### config.mk
export PLATFORM = ihp-sg13g2
export DESIGN_NAME = uart_rx_ctrl
export DESIGN_NICKNAME = d
export VERILOG_FILES = /design/src/rtl/uart_pkg.sv /design/src/rtl/uart_fifo.sv /design/src/rtl/uart_rx_ctrl.sv
export SDC_FILE = /design/constraint.sdc
export NUM_CORES = 1
export LEC_CHECK = 0
export BUFFER_PORTS_ARGS = -buffer_cell sg13g2_buf_2
export CAP_MARGIN = 20
export CELL_PAD_IN_SITES_DETAIL_PLACEMENT = 0
export CELL_PAD_IN_SITES_GLOBAL_PLACEMENT = 1
export CORE_AREA = 20 20 236 239
export DETAILED_ROUTE_END_ITERATION = 7
export DIE_AREA = 0 0 256 259
export PLACE_DENSITY_LB_ADDON = 0.25
export SLEW_MARGIN = 10
export SYNTH_ARGS = -nofsm -noshare
export SYNTH_HDL_FRONTEND = slang
export SYNTH_SLANG_ARGS = --single-unit
### constraint.sdc
create_clock -name i_clk -period 1.8 [get_ports i_clk]
set_input_delay 0 -clock i_clk [delete_from_list [all_inputs] [get_ports i_clk]]
set_output_delay 0 -clock i_clk [all_outputs]
set_load 0.02 [all_outputs]
### src/rtl/uart_pkg.sv
// Shared types for the UART receive path: controller FSM states and the
// buffered entry format {last, data}.
package uart_pkg;

  localparam int RX_DATA_W = 8;

  typedef enum logic [0:0] {
    EMPTY = 1'b0,
    HELD  = 1'b1
  } t_rx_ctrl_fsm;

  typedef struct packed {
    logic                 last;
    logic [RX_DATA_W-1:0] data;
  } t_rx_entry;

endpackage

### src/rtl/uart_fifo.sv
// Synchronous first-word-fall-through FIFO with wrap-bit pointers,
// registered occupancy and a one-cycle flush that beats push and pop.
module uart_fifo
  import uart_pkg::*;
#(
  parameter int  DEPTH   = 16,
  parameter type T_ENTRY = t_rx_entry
) (
  input  logic                   i_clk,
  input  logic                   i_rst,
  input  logic                   i_push,
  input  T_ENTRY                 i_data,
  input  logic                   i_pop,
  input  logic                   i_flush,
  output T_ENTRY                 o_data,
  output logic                   o_full,
  output logic                   o_empty,
  output logic [$clog2(DEPTH):0] o_level
);

  localparam int AW = $clog2(DEPTH);

  T_ENTRY        mem_r [DEPTH];
  logic [AW:0]   wptr_r;
  logic [AW:0]   rptr_r;
  logic [AW:0]   level_r;
  logic          empty_s;
  logic          full_s;
  logic          push_ok_s;
  logic          pop_ok_s;

  assign empty_s = (wptr_r == rptr_r);
  assign full_s  = (wptr_r[AW] != rptr_r[AW]) && (wptr_r[AW-1:0] == rptr_r[AW-1:0]);

  // A push into a full FIFO still lands when the head leaves in the same cycle.
  assign pop_ok_s  = i_pop & ~empty_s;
  assign push_ok_s = i_push & (~full_s | pop_ok_s);

  // Pointer and occupancy update.
  always_ff @(posedge i_clk or posedge i_rst) begin
    if (i_rst) begin
      wptr_r  <= '0;
      rptr_r  <= '0;
      level_r <= '0;
    end else if (i_flush) begin
      wptr_r  <= '0;
      rptr_r  <= '0;
      level_r <= '0;
    end else begin
      if (push_ok_s) begin
        wptr_r <= wptr_r + (AW+1)'(1);
      end else begin
        wptr_r <= wptr_r;
      end
      if (pop_ok_s) begin
        rptr_r <= rptr_r + (AW+1)'(1);
      end else begin
        rptr_r <= rptr_r;
      end
      case ({push_ok_s, pop_ok_s})
        2'b10:   level_r <= level_r + (AW+1)'(1);
        2'b01:   level_r <= level_r - (AW+1)'(1);
        default: level_r <= level_r;
      endcase
    end
  end

  // Storage array; contents are don't-care until written.
  always_ff @(posedge i_clk) begin
    if (push_ok_s && !i_flush) begin
      mem_r[wptr_r[AW-1:0]] <= i_data;
    end
  end

  // Head entry is masked to zero while empty so idle outputs stay quiet.
  always_comb begin
    if (empty_s) begin
      o_data = '0;
    end else begin
      o_data = mem_r[rptr_r[AW-1:0]];
    end
  end

  assign o_full  = full_s;
  assign o_empty = empty_s;
  assign o_level = level_r;

endmodule

### src/rtl/uart_rx_ctrl.sv
// Receive-path controller: stages bytes from uart_rx, closes frames after a
// line-idle gap, buffers into a FWFT FIFO and counts overruns.
module uart_rx_ctrl
  import uart_pkg::*;
#(
  parameter int CLKS_PER_BIT = 16,
  parameter int IDLE_BITS    = 20,
  parameter int FIFO_DEPTH   = 16,
  parameter int OVF_W        = 8
) (
  input  logic                          i_clk,
  input  logic                          i_rst,
  input  logic                          i_s_axis_tvalid,
  input  logic [RX_DATA_W-1:0]          i_s_axis_tdata,
  input  logic                          i_rxd_busy,
  input  logic                          i_enable,
  input  logic                          i_flush,
  output logic                          o_m_axis_tvalid,
  output logic [RX_DATA_W-1:0]          o_m_axis_tdata,
  output logic                          o_m_axis_tlast,
  input  logic                          i_m_axis_tready,
  output logic [$clog2(FIFO_DEPTH):0]   o_fifo_level,
  output logic                          o_overrun,
  output logic [OVF_W-1:0]              o_overrun_count
);

  localparam int            T      = IDLE_BITS * CLKS_PER_BIT;
  localparam int            TW     = $clog2(T);
  localparam logic [TW-1:0] T_LAST = TW'(T - 1);

  t_rx_ctrl_fsm          state_r;
  logic [RX_DATA_W-1:0]  stage_r;
  logic [TW-1:0]         timer_r;
  logic                  overrun_r;
  logic [OVF_W-1:0]      ovf_cnt_r;

  logic                  accept_s;
  logic                  push_s;
  logic                  pop_s;
  logic                  push_fail_s;
  logic                  full_s;
  logic                  empty_s;
  t_rx_entry             push_entry_s;
  t_rx_entry             head_s;

  // Push decision: a new byte closes the staged one as mid-frame, otherwise
  // the idle timeout closes it as end-of-frame.
  always_comb begin
    accept_s          = i_s_axis_tvalid & i_enable;
    push_s            = 1'b0;
    push_entry_s.last = 1'b0;
    push_entry_s.data = stage_r;
    case (state_r)
      HELD: begin
        if (accept_s) begin
          push_s            = 1'b1;
          push_entry_s.last = 1'b0;
        end else if (timer_r == T_LAST) begin
          push_s            = 1'b1;
          push_entry_s.last = 1'b1;
        end else begin
          push_s            = 1'b0;
          push_entry_s.last = 1'b0;
        end
      end
      EMPTY:   push_s = 1'b0;
      default: push_s = 1'b0;
    endcase
    pop_s       = ~empty_s & i_m_axis_tready;
    push_fail_s = push_s & full_s & ~pop_s;
  end

  // Staging FSM and line-idle timer.
  always_ff @(posedge i_clk or posedge i_rst) begin
    if (i_rst) begin
      state_r <= EMPTY;
      stage_r <= '0;
      timer_r <= '0;
    end else if (i_flush) begin
      state_r <= EMPTY;
      stage_r <= '0;
      timer_r <= '0;
    end else begin
      case (state_r)
        EMPTY: begin
          if (accept_s) begin
            stage_r <= i_s_axis_tdata;
            timer_r <= '0;
            state_r <= HELD;
          end else begin
            timer_r <= '0;
          end
        end
        HELD: begin
          if (accept_s) begin
            stage_r <= i_s_axis_tdata;
            timer_r <= '0;
          end else if (timer_r == T_LAST) begin
            stage_r <= '0;
            timer_r <= '0;
            state_r <= EMPTY;
          end else if (i_rxd_busy) begin
            timer_r <= '0;
          end else begin
            timer_r <= timer_r + TW'(1);
          end
        end
        default: begin
          state_r <= EMPTY;
          stage_r <= '0;
          timer_r <= '0;
        end
      endcase
    end
  end

  // Overrun pulse and saturating drop counter; flush leaves the count intact.
  always_ff @(posedge i_clk or posedge i_rst) begin
    if (i_rst) begin
      overrun_r <= 1'b0;
      ovf_cnt_r <= '0;
    end else if (i_flush) begin
      overrun_r <= 1'b0;
    end else begin
      overrun_r <= push_fail_s;
      if (push_fail_s && (ovf_cnt_r != {OVF_W{1'b1}})) begin
        ovf_cnt_r <= ovf_cnt_r + OVF_W'(1);
      end
    end
  end

  uart_fifo #(
    .DEPTH   (FIFO_DEPTH),
    .T_ENTRY (t_rx_entry)
  ) u_fifo (
    .i_clk   (i_clk),
    .i_rst   (i_rst),
    .i_push  (push_s),
    .i_data  (push_entry_s),
    .i_pop   (pop_s),
    .i_flush (i_flush),
    .o_data  (head_s),
    .o_full  (full_s),
    .o_empty (empty_s),
    .o_level (o_fifo_level)
  );

  assign o_m_axis_tvalid = ~empty_s;
  assign o_m_axis_tdata  = head_s.data;
  assign o_m_axis_tlast  = head_s.last;
  assign o_overrun       = overrun_r;
  assign o_overrun_count = ovf_cnt_r;

endmodule

---- Word level (Yosys, flattened, before mapping) ----
Memory sizes are Yosys's and may differ from the RTL's.
Cells that the tools add are included.
storage, ports and cells
  bits in registers ....................... 42
  memory bits (writable) .................. 144
  bits of input ports ..................... 15
  output and inout bits ................... 24
  logic and storage cells ................. 75
  memories kept ........................... 1
cells by class
  add/sub/neg operators ................... 6
  equality and inequality tests ........... 9
  muxes and demuxes ....................... 30
  bitwise gates (word level) .............. 12
  reduce and logical (&&, ||, !) cells .... 9
memory list
  name          depth  width  read ports  clocked after memory_dff  wr ports  RTL line         text
  u_fifo.mem_r  16     9      1           0                         1         uart_fifo.sv:23  T_ENTRY mem_r [DEPTH];
operator list
  cell                   count
  $mux W9                5
  $mux W8                4
  $mux W5                5
  $pmux W9 S2            1
  $pmux W8 S2            1
  $add A5 B1 Y5 const B  3
  $mux W1                11
  $pmux W5 S2            1
  $add A9 B1 Y9 const B  1
  $eq A9 B9 Y1 const B   1
  $add A8 B1 Y8 const B  1
  $ne A8 B8 Y1 const B   1
  $and A1 B1 Y1          6
  $eq A5 B5 Y1           1
  $not A1 Y1             5
  $sub A5 B1 Y5 const B  1
  $eq A4 B4 Y1           1
  $ne A4 B2 Y1 const B   1
  $pmux W1 S2            2
  $reduce_and A2 Y1      2
  $reduce_bool A2 Y1     2
  $logic_and A1 B1 Y1    3
  $ne A3 B3 Y1 const B   1
  $reduce_bool A3 Y1     1
  5 further kinds        5

---- Depth between registers and ports, before layout ----
Gate-level depths: netlist (run 1).
  depth in word-level cells ............... 9
  depth in mapped cells ................... 9
  gate-level depth less buffers ........... 6

---- By module ----
A second synthesis (run 1) with hierarchy kept.
second synthesis, totals
  cells, all modules ...................... 678
  area total of the unflattened synthesis .. 16,528.8 µm²
modules (own cells, without submodules)
  module        instances  cells each  area an instance (µm²)  seq. area each (µm²)
  uart_fifo     1          556         14,288.3                7,789.2
  uart_rx_ctrl  1          122         2,240.5                 1,322.7

---- Worst setup path after synthesis (run 1) ----
OpenSTA, ideal clock, no wires.
  path type ............................... register to register
  start point ............................. reg timer_r[1]
  end point ............................... mem u_fifo.mem_r[14][4] in the netlist's numbering
  setup time .............................. 0.118 ns
  arrival time ............................ 1.273 ns
  data required time ...................... 1.682 ns
  path slack .............................. 0.409 ns
  stages on the path, launching flop included .. 10
  path buffers ............................ 4
  clock period less this slack ............ 1.391 ns
  cells stage by stage .................... dfrbpq_1 > and4_1 > buf_2 > nand4_1 > buf_1 > a22oi_1 > buf_4 > nand4_1 > buf_8 > mux2_1
on the way
  word-level cells in the longest chain between the ends .. 8
ends and longest elaborated chain
  item                           RTL line             text
  start: declaration             uart_rx_ctrl.sv:33   logic [TW-1:0] timer_r;
  start signal: assignment       uart_rx_ctrl.sv:105  timer_r <= timer_r + TW'(1);
  $eq A9 B9 Y1                   uart_rx_ctrl.sv:58   end else if (timer_r == T_LAST) begin
  $mux W1                        uart_rx_ctrl.sv:58
  $mux W1                        uart_rx_ctrl.sv:55   if (accept_s) begin
  $pmux W1 S2                    uart_rx_ctrl.sv:53   case (state_r)
  $and A1 B1 Y1                  uart_fifo.sv:37      assign push_ok_s = i_push & (~full_s | pop_ok_s);
  $logic_and A1 B1 Y1            uart_fifo.sv:70      if (push_ok_s && !i_flush) begin
  $mux W1                        uart_fifo.sv:70
  $mux W1 (not written as such)  uart_fifo.sv:71      mem_r[wptr_r[AW-1:0]] <= i_data;
  end: declaration               uart_fifo.sv:23
No other way between the ends.

---- Worst setup path after layout (run 1) ----
  start point ............................. reg timer_r[0]
  end point ............................... mem u_fifo.mem_r[3][4] in the netlist's numbering
The elaborated chain is that of the path after synthesis.

==> metrics.txt, run 1 <==
WL Metal4 340 um; Die W 256 um; Synthesis Warnings 1; Crit. End Element flop; 1st-iter DRT viols 200; Layout area overhead 20.3%; Rows 57; Metal3 wire length 13700 um; crit share post-route 94.0%; global-route wire length before repair 44400 um; Port Buffers 38; clock slew at reported path FFs 0.03 ns; CTS Buffer Depth 3; most frequent cells in the layout dfrbpq_1 (186), mux2_1 (152), tiehi (144); initial antenna violation count 0; vias 5434; # diodes 0; failing checks negative hold slack, max-fanout violations; fmax 591 MHz; ANT nets after route 0; Vias/cell 5.95; pin count of the biggest net entering global routing 17; chip height 259 um; pwr/cell area 516 nW/um2; RR Endpoint u_fifo.mem_r[3][4]; layout cell share with drive strength beyond 1 13.1%; H-tree Lvls 5; global placement routability congestion 0.481; Fin. Hold Viols 4; Post-synth top flop dfrbpq_1; Syn Area/Cell 25.4 um2; Final WS setup 0.109 ns; total power 0.00997 W; final hold slack -0.0125 ns; # setup viols final 0; Min Clock Period, post-route 1.69 ns; Clk Latency, worst-skew pair 0.38 ns; Pre-antenna DRT Iters 4; CORE AREA 46400 um2; die area 66300 um2; Yosys cell types 33; max cap viols 0; commonest non-fill, non-tap cell in the layout dfrbpq_1; startpoint types flop; Worst-Margin Slew 0.364 ns; reg-to-reg startpoint timer_r[0]; DRC Markers 0; Req. time, crit path 2.05 ns; critical path arrival 1.94 ns; end-of-flow core utilization 41.6%; Inserted Clock Buffers 49; IO Pins 39; GRT Total Usage 6.00%; Synth area leaders dfrbpq_1 (57%), mux2_1 (17%), mux4_1 (10%), buf_1 (1.6%), nor2_1 (1.3%); skew final 0.0150 ns; max-fanout violation count 1; leak pwr 1820 nW; Worst Setup SP timer_r[0]; WL final 29300 um; share of the synthesized area in the top cell type 56.7%; Tapcells 0; VDD IR-drop max 9580 uV; CTS Sinks 186; Fin Setup TNS 0 ns; mapped cell area 16100 um2; CTS root buf buf_8; WL Metal2 15300 um; Worst Reg-to-Reg Cells 9; Congestion Overflow GR 0; CP Max Fanout 6; Final Max Tran Viols 0; crit path kind reg -> reg; sequential area share after synthesis 56.7%; Hold WC Path Type in -> async; post-DP HPWL 21600 um; outcome finished with violations; RSZ-0062 raised after global routing no; R2R setup slack 0.11 ns; CTS tree done; worst setup path endpoint u_fifo.mem_r[3][4]; FILL cells 2726; Avg WL per Cell 32.1 um; vias in the first global route 6014; Slew headroom 85.5%; Syn Inst Count 633; #FFs+latches synth 186; area leader, netlist dfrbpq_1; pre-CTS setup slack -0.0372 ns; initial core utilization 34.6%; final net count 925
==> cells in the mapped netlist (all sizes together) (2+ instances only) <==
library cell and count:
a21oi 8, a221oi 2, a22oi 11, and2 16, and3 5, and4 3, buf 61, dfrbpq 186
inv 15, mux2 152, mux4 43, nand2 14, nand2b 4, nand3 20, nand4 7, nor2 28
nor2b 12, nor3 7, nor4 3, o21ai 4, or3 2, xnor2 13, xor2 14
==> power by group <==
| group | switching, W | total (W) | internal, W |
|---|---|---|---|
| registers | 0.0000209 | 0.00567 | 0.00565 |
| clock network | 0.00129 | 0.00393 | 0.00265 |
| logic | 0.000176 | 0.000360 | 0.000185 |
==> state kept, by name, indices dropped and copies added (netlist names) <==
name / count
u_fifo.o_level: 5
o_overrun: 1
o_overrun_count: 8
timer_r: 9
state_r: 1
u_fifo.mem_r: 144
u_fifo.wptr_r: 5
u_fifo.rptr_r: 5
stage_r: 8
==> critical path, stage by stage (launching register included) <==
cell and delay, ns:
dfrbpq_1 0.23, and4_2 0.22, nand4_1 0.15, a22oi_1 0.13
buf_2 0.13, buf_1 0.10, buf_1 0.10, nand3_1 0.16
buf_4 0.19, mux2_1 0.15
==> cell type report <==
type	count	area [um2]	share of cell area, %
Tie cell	144	1050	5.41
Inverter	15	87.1	0.451
Clock inverter	6	32.7	0.169
Timing Repair Buffer	144	1350	6.97
Clock buffer	49	1500	7.79
Sequential cell	186	9110	47.2
Multi-Input combinational cell	370	6190	32.0
==> how the worst min path moves through the flow <==
stage	startpoint	to	slack, ns	depth (start not counted)
4_1_cts	i_rst	timer_r[1]	0.0001	2
3_5_place_dp	i_s_axis_tdata[6]	stage_r[6]	0.18	3
3_3_place_gp	i_s_axis_tdata[6]	stage_r[6]	0.18	3
2_1_floorplan	i_s_axis_tdata[0]	stage_r[0]	0.11	2
6_report	i_rst	timer_r[1]	-0.01	2
5_1_grt	i_rst	timer_r[1]	0.02	2
==> per-layer routing <==
metal	part of all wire (%)	GRT usage (%)
Metal2	52	14.3
Metal3	47	10.2
Metal5	0	0
Metal4	1.2	0
==> repair_timing <==
item | 4_1_cts | 5_1_grt
setup endpoints to repair | 15 | 46
pin swaps | 1 | 0
setup buffers | 3 | 0
gates resized for setup | 10 | 14
hold endpoints to repair | 16 | 0
hold buffers | 16 | 0
gates cloned | 0 | 0
==> through the flow <==
stage | area [um2] | instances
2_1_floorplan | 17100 | 776
3_3_place_gp | 17400 | 840
3_5_place_dp | 17400 | 840
4_1_cts | 19300 | 914
5_1_grt | 19300 | 914
6_report | 19300 | 914
==> kinds of logic after synthesis <==
kind of cell,synth area share (%)
XOR/XNOR,2.44
AO/OA/AOI/OAI,1.71
AND/OR/NAND/NOR,6.97
multiplexers,27.4
other,0.0452
flip-flops,56.7
buffers and inverters,4.71
Note: power is estimated with default switching activity, not from simulation.
==> run 2, diff against run 1 <==
CORE_AREA = 20 20 222 225   (was 20 20 236 239)
CTS_BUF_LIST = sg13g2_buf_4 sg13g2_buf_8 sg13g2_buf_16   (was default)
DIE_AREA = 0 0 242 245   (was 0 0 256 259)
RECOVER_POWER = 100   (was default)
==> metrics.txt, run 2 (synthesis gave the netlist of run 1 again) <==
outcome finished with violations (unchanged); failing checks max-fanout violations (was negative hold slack, max-fanout violations); Hold Path Cell Cnt 5; Port Buffers 38 (unchanged); global placement routability congestion 0.474 (was 0.481); Req. time, crit path 1.80 ns (was 2.05 ns); initial antenna violation count 0 (unchanged); layout cell share with drive strength beyond 1 10.3% (was 13.1%); Die W 242 um (was 256 um); most frequent cells in the layout dfrbpq_1 (186), mux2_1 (152), tiehi (144) (unchanged); CTS tree done (unchanged); IO Pins 39 (unchanged); Crit. End Element output pin (was flop); Pre-antenna DRT Iters 4 (unchanged); skew final 0.00517 ns (was 0.0150 ns); Slew headroom 86.2% (was 85.5%); initial core utilization 39.8% (was 34.6%); 1st-iter DRT viols 223 (was 200); reg-to-reg startpoint timer_r[1] (was timer_r[0]); Min Clock Period, post-route 1.68 ns (was 1.69 ns); CTS Buffer Depth 3 (unchanged); Buf/Inv on CP 3 (was 4); max-fanout violation count 1 (unchanged); H-tree Lvls 5 (unchanged); # diodes 0 (unchanged); CP max stage cell dfrbpq_1 (unchanged); Worst-Margin Slew 0.346 ns (was 0.364 ns); Sw Ratio 15.1% (was 14.9%); Final Max Tran Viols 0 (unchanged); post-DP HPWL 21900 um (was 21600 um); Layout area overhead 19.7% (was 20.3%); CP delay by family, top buffers and inverters (was simple AND/OR/NAND/NOR gates); Fin. Hold Viols 0 (was 4); FILL cells 2254 (was 2726); Avg WL per Cell 32.5 um (was 32.1 um); Fin Setup TNS 0 ns (unchanged); max cap viols 0 (unchanged); die area 59300 um2 (was 66300 um2); Clk Latency, worst-skew pair 0.37 ns (was 0.38 ns); pwr/cell area 519 nW/um2 (was 516 nW/um2); GRT Total Usage 6.83% (was 6.00%); vias in the first global route 6187 (was 6014); crit path kind reg -> out (was reg -> reg); Final WS setup 0.116 ns (was 0.109 ns); Inserted Clock Buffers 49 (unchanged); Tapcells 0 (unchanged); Metal3 wire length 13800 um (was 13700 um); RSZ-0062 raised after global routing no (unchanged); commonest non-fill, non-tap cell in the layout dfrbpq_1 (unchanged); ANT nets after route 0 (unchanged); max reg flops 144 (unchanged); Worst Setup SP u_fifo.rptr_r[2] (was timer_r[0]); WL final 29700 um (was 29300 um); Worst Reg-to-Reg Cells 7 (was 9); pre-CTS setup slack 0.0638 ns (was -0.0372 ns); crit-path cells buf_4, buf_4, mux4_1, a21oi_1, a221oi_1, buf_2 (was and4_2, nand4_1, a22oi_1, buf_2, buf_1, buf_1, nand3_1, buf_4, mux2_1); power share of the combinational group 3.6% (about the same); Vias/cell 5.96 (was 5.95); WL Metal4 356 um (was 340 um); CP Max Fanout 8 (was 6); Worst path max stage delay 0.27 ns (was 0.23 ns); clock power share 39.6% (was 39.5%); CORE AREA 40400 um2 (was 46400 um2); CTS Sinks 186 (unchanged); CTS root buf buf_8 (unchanged); fmax 594 MHz (was 591 MHz); crit share post-route 93.6% (was 94.0%); vias 5445 (was 5434); Net Sw Power 0.00151 W (was 0.00148 W); final net count 924 (was 925); # setup viols final 0 (unchanged); Congestion Overflow GR 0 (unchanged); chip height 245 um (was 259 um); Rows 53 (was 57); VDD IR-drop max 11600 uV (was 9580 uV); Worst path most repeated cell buf_4 (was buf_1); critical path arrival 1.68 ns (was 1.94 ns); internal power 0.00848 W (about the same); DRC Markers 0 (unchanged); leak pwr 1440 nW (was 1820 nW); global-route wire length before repair 46000 um (was 44400 um); pin count of the biggest net entering global routing 17 (unchanged); WL Metal2 15500 um (was 15300 um); startpoint types flop (unchanged); Flop pwr share 56.8% (was 56.9%); clock slew at reported path FFs 0.03 ns (about the same); Hold WC Path Type in -> reg (was in -> async); hold path startpoint i_s_axis_tvalid; Crit path depth 6 (was 9)
## run 2: changes by cell type in the layout (fill, tap and decap cells not counted), sizes merged
cell,previous run,this run
dlygate4sd3,16,15
## run 2: final timing paths
| check | slack (ns) | end |
|---|---|---|
| setup / recovery | 0.12 | o_m_axis_tdata[4] |
| setup reg to reg | 0.18 | u_fifo.mem_r[6][0] |
| max in group asynchronous | 1.14 | u_fifo.o_level[4] |
| min in group asynchronous | 0.12 | stage_r[3] |
| hold / removal | 0.07 | o_overrun_count[0] |
| hold reg to reg | 0.30 | o_overrun_count[4] |
## run 2: power groups by stage
| stage | combinational [W] | sequential [W] | clock [W] |
|---|---|---|---|
| 2_1_floorplan | 0.000256 | 0.00572 | 0 |
| 3_5_place_dp | 0.000342 | 0.00572 | 0 |
| 3_3_place_gp | 0.000339 | 0.00572 | 0 |
| 4_1_cts | 0.000363 | 0.00567 | 0.00400 |
| 6_report | 0.000360 | 0.00567 | 0.00396 |
| 5_1_grt | 0.000396 | 0.00567 | 0.00417 |
## run 2: worst register-to-register path: stages, from the launching register on
cell	delay, ns
dfrbpq_1	0.22
and4_1	0.23
nand4_1	0.13
a22oi_1	0.11
buf_2	0.13
nand4_1	0.17
buf_1	0.29
mux2_1	0.21
## run 2: routing by layer
layer,up-vias,track usage (%),share of wire [%]
Metal1,2872,-,-
Metal2,2525,16.2,52
Metal3,48,11.5,47
Metal4,0,0,1.2
Metal5,-,0,0
## run 2: what timing repair did
item | CTS | global route
endpoints found under the setup margin | 9 | 99
hold buffers | 15 | 0
gates resized for setup | 11 | 8
endpoints found under the hold margin | 14 | 0
gates cloned | 0 | 0
pin swaps | 0 | 1
setup buffers | 0 | 3
## run 2: stage by stage
step	util (%)	instance area [um2]	hold slack (ns)	power [W]	cells
after floorplan	-	17100	0.111	0.00597	776
after global placement	43.2	17400	0.180	0.00606	840
after detailed placement	43.2	17400	0.181	0.00606	840
after CTS	47.6	19200	0.0664	0.0100	910
after global routing	47.6	19200	0.0845	0.0102	913
final	47.6	19200	0.0731	0.00999	913
## run 2: final cells by class
class	count	area [um2]	share of cell area, %
flip-flops and latches	186	9110	47.4
multi-input cells	370	6170	32.1
clock buffers	49	1500	7.82
repair buffers	143	1280	6.65
tie cells	144	1050	5.43
inverters	15	83.5	0.434
clock inverters	6	32.7	0.170
